<file path="config.mk">
export PLATFORM = ihp-sg13g2
export DESIGN_NAME = display_scan
export DESIGN_NICKNAME = d
export VERILOG_FILES = /design/src/rtl/display_scan.sv
export SDC_FILE = /design/constraint.sdc
export NUM_CORES = 1
export LEC_CHECK = 0
export BUFFER_PORTS_ARGS = -buffer_cell sg13g2_buf_2
export CAP_MARGIN = 20
export CORE_ASPECT_RATIO = 0.75
export CORE_MARGIN = 20
export CORE_UTILIZATION = 34
export DETAILED_ROUTE_END_ITERATION = 8
export PLACE_DENSITY = 0.63
export RECOVER_POWER = 50
export SLEW_MARGIN = 20
export SYNTH_ARGS = -nofsm -noshare
export SYNTH_HDL_FRONTEND = slang
export SYNTH_SLANG_ARGS = --single-unit
</file>
<file path="constraint.sdc">
create_clock -name clk -period 2 [get_ports clk]
set_clock_uncertainty 0.2 [all_clocks]
set_input_delay 0.5 -clock clk [delete_from_list [all_inputs] [get_ports clk]]
set_output_delay 0.5 -clock clk [all_outputs]
set_load 0.01 [all_outputs]
</file>
<file path="src/rtl/display_scan.sv">
// Six-digit multiplexed 7-segment scanner for an hh:mm:ss stopwatch display.
// Latency: an/seg/dp are registered, one clock behind the scan/shadow state.
// Backpressure: none; free-running scan, inputs captured once per frame.
// Ports:
//   clk, reset            - single clock, synchronous active-high reset
//   H1..S0                - BCD digits hh:mm:ss (captured at frame boundary)
//   running               - 1 = separators blink, 0 = separators steady on
//   lz_blank              - blank leading hour zeros
//   disp_en               - 0 = anodes off (everything else keeps running)
//   an[5:0]               - active-low anodes, an[0]=S0 .. an[5]=H1
//   seg[6:0]              - active-low segments {g,f,e,d,c,b,a}
//   dp                    - active-low decimal point (separator)
module display_scan #(
   parameter int SCAN_DIV  = 50000,
   parameter int BLANK_CYC = 500,
   parameter int BLINK_DIV = 25000000
) (
   input  logic       clk,
   input  logic       reset,
   input  logic [3:0] H1,
   input  logic [3:0] H0,
   input  logic [3:0] M1,
   input  logic [3:0] M0,
   input  logic [3:0] S1,
   input  logic [3:0] S0,
   input  logic       running,
   input  logic       lz_blank,
   input  logic       disp_en,
   output logic [5:0] an,
   output logic [6:0] seg,
   output logic       dp
);

   localparam int SW = (SCAN_DIV  > 1) ? $clog2(SCAN_DIV)  : 1;
   localparam int BW = (BLINK_DIV > 1) ? $clog2(BLINK_DIV) : 1;
   localparam logic [SW-1:0] SCAN_LAST  = SW'(SCAN_DIV - 1);
   localparam logic [SW-1:0] BLANK_END  = SW'(BLANK_CYC);
   localparam logic [BW-1:0] BLINK_LAST = BW'(BLINK_DIV - 1);

   logic [SW-1:0]     scan_cnt_q, scan_cnt_d;
   logic [2:0]        idx_q, idx_d;
   logic [5:0][3:0]   shd_q, shd_d;   // shd[0]=S0 .. shd[5]=H1
   logic [BW-1:0]     blink_cnt_q, blink_cnt_d;
   logic              phase_q, phase_d;
   logic [5:0]        an_q, an_d;
   logic [6:0]        seg_q, seg_d;
   logic              dp_q, dp_d;

   logic [3:0]        digit;
   logic              lz_hide;

   // scan position and frame-boundary shadow capture
   always_comb begin
      scan_cnt_d = scan_cnt_q + 1'b1;
      idx_d      = idx_q;
      shd_d      = shd_q;
      if (scan_cnt_q == SCAN_LAST) begin
         scan_cnt_d = '0;
         if (idx_q == 3'd5) begin
            idx_d = 3'd0;
            shd_d = {H1, H0, M1, M0, S1, S0};
         end else begin
            idx_d = idx_q + 3'd1;
         end
      end
   end

   // Separator blink. Holding the counter at 0 / phase 1 while stopped means
   // a rising edge of running restarts the blink with no extra edge detector.
   always_comb begin
      blink_cnt_d = blink_cnt_q;
      phase_d     = phase_q;
      if (!running) begin
         blink_cnt_d = '0;
         phase_d     = 1'b1;
      end else if (blink_cnt_q == BLINK_LAST) begin
         blink_cnt_d = '0;
         phase_d     = ~phase_q;
      end else begin
         blink_cnt_d = blink_cnt_q + 1'b1;
      end
   end

   // output decode from the current slot
   always_comb begin
      case (idx_q)
         3'd0:    digit = shd_q[0];
         3'd1:    digit = shd_q[1];
         3'd2:    digit = shd_q[2];
         3'd3:    digit = shd_q[3];
         3'd4:    digit = shd_q[4];
         default: digit = shd_q[5];
      endcase

      lz_hide = lz_blank &&
                (((idx_q == 3'd5) && (shd_q[5] == 4'd0)) ||
                 ((idx_q == 3'd4) && (shd_q[5] == 4'd0) && (shd_q[4] == 4'd0)));

      case (digit)
         4'd0:    seg_d = 7'b1000000;
         4'd1:    seg_d = 7'b1111001;
         4'd2:    seg_d = 7'b0100100;
         4'd3:    seg_d = 7'b0110000;
         4'd4:    seg_d = 7'b0011001;
         4'd5:    seg_d = 7'b0010010;
         4'd6:    seg_d = 7'b0000010;
         4'd7:    seg_d = 7'b1111000;
         4'd8:    seg_d = 7'b0000000;
         4'd9:    seg_d = 7'b0010000;
         default: seg_d = 7'b0111111;   // non-BCD shows a dash
      endcase
      if (lz_hide) begin
         seg_d = 7'b1111111;
      end

      // anodes stay off for the first BLANK_CYC cycles of each slot
      if ((scan_cnt_q < BLANK_END) || !disp_en) begin
         an_d = 6'b111111;
      end else begin
         an_d = ~(6'b000001 << idx_q);
      end

      // separators sit after M0 (slot 2) and H0 (slot 4)
      if ((idx_q == 3'd2) || (idx_q == 3'd4)) begin
         dp_d = ~phase_q;
      end else begin
         dp_d = 1'b1;
      end
   end

   always_ff @(posedge clk) begin
      if (reset) begin
         scan_cnt_q  <= '0;
         idx_q       <= 3'd0;
         shd_q       <= '0;
         blink_cnt_q <= '0;
         phase_q     <= 1'b1;
         an_q        <= 6'b111111;
         seg_q       <= 7'b1111111;
         dp_q        <= 1'b1;
      end else begin
         scan_cnt_q  <= scan_cnt_d;
         idx_q       <= idx_d;
         shd_q       <= shd_d;
         blink_cnt_q <= blink_cnt_d;
         phase_q     <= phase_d;
         an_q        <= an_d;
         seg_q       <= seg_d;
         dp_q        <= dp_d;
      end
   end

   assign an  = an_q;
   assign seg = seg_q;
   assign dp  = dp_q;

endmodule

</file>
==> flow_summary.yaml, run 1 <==
outcome:
  outcome: "complete, but fails checks"
  violations: "max-fanout violations"
global_route:
  grt_pass1_vias: 3322
  grt-ovfl-total: 0
  grtUsageTotal: 0.0500
  grt_pass1_wl_um: 20000
  grt_max_degree: 17
  antenna_found_initial: 0
placed_design:
  dp.cells: 554
  post-dp-hpwl_um: 9400
  place_congestion: 0.509
  io_buffers: 42
detailed_routing:
  drtPass1Iterations: 4
  drt_iter0_drc: 117
  wl_um: 12000
  antenna_left: 0
  vias_per_cell: 5.15
  routedWlPerCell_um: 20.6
  vias: 3008
  route.detailed.drc: 0
worst_setup_path:
  reg2reg_to: "seg[3]$_SDFF_PP1_"
  reg2reg_from: "idx_q[0]$_SDFFE_PP0P_"
  crit_arrival_ns: 1.83
  critical_path_class: "flip-flop to flip-flop"
  r2r_slack_ns: 0.13
  cp-start-kind: "flip-flop"
  cp_max_fo: 7
  r2r_cells: 7
  cp-end-kind: "flip-flop"
  crit_path_end: "seg[3]$_SDFF_PP1_"
  crit_required_ns: 1.97
  startpoint: "idx_q[0]$_SDFFE_PP0P_"
clock_tree:
  htreeDepth: 4
  cts_tree: "built"
  cts_root_buffer: "buf_8"
  cts_max_path_buffers: 2
  cts_resized: 0
  cts_setup_buffers: 0
  clock_sinks: 83
  clk_latency_ns: 0.31
  clkTransAtPathRegs_ns: 0.03
  cts_hold_buf: 0
  cts_buffers: 17
sta:
  holdWs_ns: 0.0843
  slew_violations: 0
  drv_fanout: 1
  tns_ns: 0
  clock.fmax_mhz: 536
  tightest_slew_ns: 0.496
  slew_headroom: 0.802
  finalHoldViolCount: 0
  period_minus_slack_ns: 1.87
  rsz0062_at_grt: "false"
  period_share: 0.933
  finalSetupViolations: 0
floorplan:
  die_height_um: 167
  tap_cells: 0
  dieArea_um2: 34900
  die_w_um: 209
  start_util: 0.357
  row_count: 32
  design.core.area_um2: 20400
  pin_count: 43
synth:
  avgSynthCellArea_um2: 17.1
  synth_common_cells: "dfrbpq_1, nand2_1, nor2_1"
  synthFlopType: "dfrbpq_1"
  synthTopCellsByArea: "dfrbpq_1, nand2_1, nor2_1"
  synth_top_cell_by_area: "dfrbpq_1"
  synth_top_area_frac: 0.557
  yosys_warnings: 1
  ys_ff_latch: 83
  yosysMostFrequentCell: "dfrbpq_1"
  synth.cell_area_um2: 7300
  synth_cells: 427
  ys_types: 30
  synth-seq-area-share: 0.557
layout:
  drive_gt1_frac: 0.0805
  syn2layout_area_growth_pct: 24.2
  fillCellCount: 1251
  diodes: 0
  instances_no_fill: 584
  finalNetCount: 602
pwr:
  p_per_area_nw_per_um2: 448
  ir_drop_uv: 6730
  total_leakage_power_nw: 748
flow_run:
  max_cap_viol_count: 0
min_path:
  min_path_type: "flip-flop to flip-flop"
cells in the final DEF, fill, tap and decap left out:
cell      Yosys  final
dfrbpq_1     83     83
nand2_1      76     76
nor3_1        7      7
nand3_1      17     17
and4_2        1      1
nor2_2        2      2
buf_16        0     16
and4_1        2      2
a21oi_1      29     29
o21ai_1      13     13
nor4_1        8      9
and2_1        7      7
a221oi_1      5      5
or2_1         4      4
a22oi_1       2      2
nand2b_1      6      6
nand3b_1      1      1
xor2_1       26     26
tiehi         1     83
inv_1        11     24
nor2b_1       9      9
nand4_1      10     10
buf_1        14     40
and3_1        1      1
mux2_1        5      5
buf_8         0      1
buf_2         8     27
or3_1         4      4
or4_1         3      3
xnor2_1      17     17
nor2_1       54     54
through the flow:
step	utilization	cell area, um^2	worst slack (ns)	power [W]
4_1_cts	0.445	9100	0.164	0.00411
3_3_place_gp	0.405	8280	0.242	0.00232
3_5_place_dp	0.405	8280	0.172	0.00233
5_1_grt	0.444	9060	0.00505	0.00419
6_report	0.444	9060	0.133	0.00407
2_1_floorplan	-	7890	0.476	0.00229
sequential cells by signal, indices dropped and copies added, names as in the netlist:
register	flops
idx_q	3
an	6
blink_cnt_q	25
seg	7
phase_q	1
shd_q	24
scan_cnt_q	16
dp	1
power by group:
group          switching (W)  internal [W]
combinational      0.0000453     0.0000244
sequential        0.00000568       0.00223
clock               0.000542       0.00122
total               0.000593       0.00347
how the worst min path moves through the flow:
| stage | start | endpoint | slack [ns] | cells after the start |
|---|---|---|---|---|
| global route | phase_q$_SDFFE_PP1P_ | dp$_SDFF_PP1_ | 0.09 | 1 |
| global placement | phase_q$_SDFFE_PP1P_ | dp$_SDFF_PP1_ | 0.08 | 1 |
| detailed placement | phase_q$_SDFFE_PP1P_ | dp$_SDFF_PP1_ | 0.08 | 1 |
| CTS | phase_q$_SDFFE_PP1P_ | dp$_SDFF_PP1_ | 0.09 | 1 |
| finish | phase_q$_SDFFE_PP1P_ | dp$_SDFF_PP1_ | 0.08 | 1 |
| floorplan | phase_q$_SDFFE_PP1P_ | dp$_SDFF_PP1_ | 0.06 | 1 |
area by class of cell:
| type | count | area (um^2) | area share |
|---|---|---|---|
| Multi-Input combinational cell | 310 | 2980 | 0.329 |
| Sequential cell | 83 | 4070 | 0.449 |
| Clock inverter | 13 | 70.8 | 0.00781 |
| Inverter | 11 | 59.9 | 0.00661 |
| Tie cell | 83 | 602 | 0.0665 |
| Timing Repair Buffer | 67 | 535 | 0.0590 |
| Clock buffer | 17 | 749 | 0.0827 |
metal layers:
metal,share of wire,wire (um),up-vias,GRT usage
Metal5,0,0,-,0
Metal4,0.0052,62,0,0
Metal3,0.47,5650,18,0.0853
Metal2,0.53,6320,1283,0.118
Metal1,-,-,1707,-
kinds of logic (layout without fill, tap and decap cells):
| kind of cell | Yosys count | in the layout | synth area share |
|---|---|---|---|
| XOR/XNOR | 43 | 43 | 0.0855 |
| flip-flops | 83 | 83 | 0.557 |
| multiplexers | 5 | 5 | 0.0124 |
| AND/OR/NAND/NOR | 213 | 213 | 0.247 |
| buffers and inverters | 33 | 108 | 0.0321 |
| other | 1 | 83 | 0.000994 |
| AO/OA/AOI/OAI | 49 | 49 | 0.0651 |
critical path: stages, from the launching register on:
cell and delay [ns]:
dfrbpq_1 0.25, buf_1 0.19, or3_1 0.13, o21ai_1 0.06
a221oi_1 0.43, xnor2_1 0.18, a221oi_1 0.21, o21ai_1 0.09
(Power assumes the default switching activity.)
==> run 2, diff against run 1 <==
--- a/config.mk
+++ b/config.mk
@@ -11,7 +11,7 @@
 export CORE_MARGIN = 20
 export CORE_UTILIZATION = 34
 export DETAILED_ROUTE_END_ITERATION = 8
-export PLACE_DENSITY = 0.63
+export PLACE_DENSITY_LB_ADDON = 0.3
 export RECOVER_POWER = 50
 export SLEW_MARGIN = 20
 export SYNTH_ARGS = -nofsm -noshare
==> run 2 against run 1 <==
Against the previous run: the run still ends with max-fanout violations unresolved; global-route usage about the same; hold slack gained 0.0070 ns; critical path depth fell by 1; final cell count rose by 0.34%; combinational power rose by 1%; highest routed layer unchanged.
==> flow_summary.yaml, run 2 (same netlist as run 1, synthesis figures left out) <==
outcome:
  outcome: "complete, but fails checks"
  violations: "max-fanout violations"
worst_setup_path:
  path_common_cell: "nand4_1"
  reg2reg_from: "blink_cnt_q[0]$_SDFF_PP0_"
  r2r_cells: 6
  cp-end-kind: "flip-flop"
  slowest_delay_ns: 0.36
  crit_chain: "and4_1 > nand4_1 > nor4_2 > nand4_1 > xor2_1 > nor2_2"
  cp-start-kind: "flip-flop"
  r2r_slack_ns: 0.25
  startpoint: "blink_cnt_q[0]$_SDFF_PP0_"
  slowest_stage: "nor4_2"
  reg2reg_to: "blink_cnt_q[21]$_SDFF_PP0_"
  cp_max_fo: 8
  crit_arrival_ns: 1.73
  critical_path_class: "flip-flop to flip-flop"
  crit_required_ns: 1.98
placed_design:
  placed_cell_area_um2: 8300
  place_congestion: 0.502
  place_ws_ns: 0.236
  dp.cells: 556
  post-dp-hpwl_um: 9510
  io_buffers: 42
layout:
  top_regs: "blink_cnt_q x25, shd_q x24, scan_cnt_q x16"
  diodes: 0
  instances_no_fill: 586
  drive_gt1_frac: 0.0802
  fin_area_um2: 9090
  seq_area_um2: 4070
  finalNetCount: 604
  largest_register_ffs: 25
  regMostFlops: "blink_cnt_q"
  mostFrequentLayoutCells: "dfrbpq_1, tiehi, nand2_1"
  syn2layout_area_growth_pct: 24.5
  multi_input_area_um2: 2990
  fillCellCount: 1227
sta:
  tns_ns: 0
  slew_violations: 0
  tightest_slew_ns: 0.392
  drv_fanout: 1
  finalSetupViolations: 0
  clock.fmax_mhz: 570
  period_share: 0.877
  period_minus_slack_ns: 1.75
  slew_headroom: 0.844
  rsz0062_at_grt: "false"
  finalHoldViolCount: 0
  setup_ws_ns: 0.247
clock_tree:
  cts_tree: "built"
  clock_sinks: 83
  htreeDepth: 4
  clk_latency_ns: 0.30
  cts_max_path_buffers: 2
  cts_hold_buf: 0
  clkTransAtPathRegs_ns: 0.03
  cts_setup_buffers: 0
  cts_buffers: 17
  cts_resized: 0
  cts_root_buffer: "buf_8"
min_path:
  min_path_type: "flip-flop to flip-flop"
  hold_end: "shd_q[14]$_SDFFE_PP0P_"
  worstHoldStart: "shd_q[14]$_SDFFE_PP0P_"
  worstHoldPathCells: 2
floorplan:
  die_height_um: 167
  start_util: 0.357
  dieArea_um2: 34900
  pin_count: 43
  design.core.area_um2: 20400
  die_w_um: 209
  row_count: 32
  tap_cells: 0
pwr:
  total_leakage_power_nw: 754
  total_power_w: 0.00407
  p_per_area_nw_per_um2: 448
  ir_drop_uv: 7950
detailed_routing:
  route.detailed.drc: 0
  vias: 3043
  vias_per_cell: 5.19
  drt_iter0_drc: 108
  wl_um: 12200
  antenna_left: 0
  drtPass1Iterations: 4
  routedWlPerCell_um: 20.8
global_route:
  grt_pass1_vias: 3291
  grtUsageTotal: 0.0497
  antenna_found_initial: 0
  grt-ovfl-total: 0
  grt_pass1_wl_um: 19800
  grt_max_degree: 17
flow_run:
  max_cap_viol_count: 0
[run 2: changes by cell type in the layout (fill, tap and decap cells not counted)]
cell    delta
and4_2     -1
buf_1      +2
and4_1     +1
nor4_2     +1
nor4_1     -1
[run 2: stage by stage]
| stage | hold WS (ns) | utilization |
|---|---|---|
| CTS | 0.0949 | 0.446 |
| global route | 0.107 | 0.445 |
| global placement | 0.0811 | 0.406 |
| detailed placement | 0.0868 | 0.406 |
| finish | 0.0913 | 0.445 |
| floorplan | 0.0599 | - |
[run 2: worst max path at each step]
stage,depth (start not counted),to,slack (ns)
after floorplan,6,blink_cnt_q[21]$_SDFF_PP0_,0.48
after global placement,7,seg[4]$_SDFF_PP1_,0.33
after detailed placement,8,seg[0]$_SDFF_PP1_,0.24
after CTS,8,seg[0]$_SDFF_PP1_,0.24
after global routing,7,seg[0]$_SDFF_PP1_,0.1
final,6,blink_cnt_q[21]$_SDFF_PP0_,0.25
[run 2: layer usage]
metal | routed length [um] | global-route usage | vias up
Metal5 | 0 | 0 | -
Metal4 | 103 | 0 | 0
Metal3 | 5700 | 0.0849 | 18
Metal2 | 6410 | 0.117 | 1312
Metal1 | - | - | 1713
[run 2: final cells by class]
cell class,instances,area share
clock buffers,17,0.0825
clock inverters,13,0.00779
inverters,11,0.00659
multi-input cells,310,0.329
flip-flops and latches,83,0.447
tie cells,83,0.0663
repair buffers,69,0.0605
[run 2: power breakdown]
part / switching, W / internal, W / total (W)
Clock: 0.000550 / 0.00122 / 0.00177
Combinational: 0.0000457 / 0.0000247 / 0.0000704
Sequential: 0.00000559 / 0.00223 / 0.00224
[run 2: worst max-delay path, delay by kind of cell, from the launching register on]
family / cells / cell delay [ns]
flops: 1 / 0.22
simple gates: 5 / 1.08
xor+xnor: 1 / 0.14
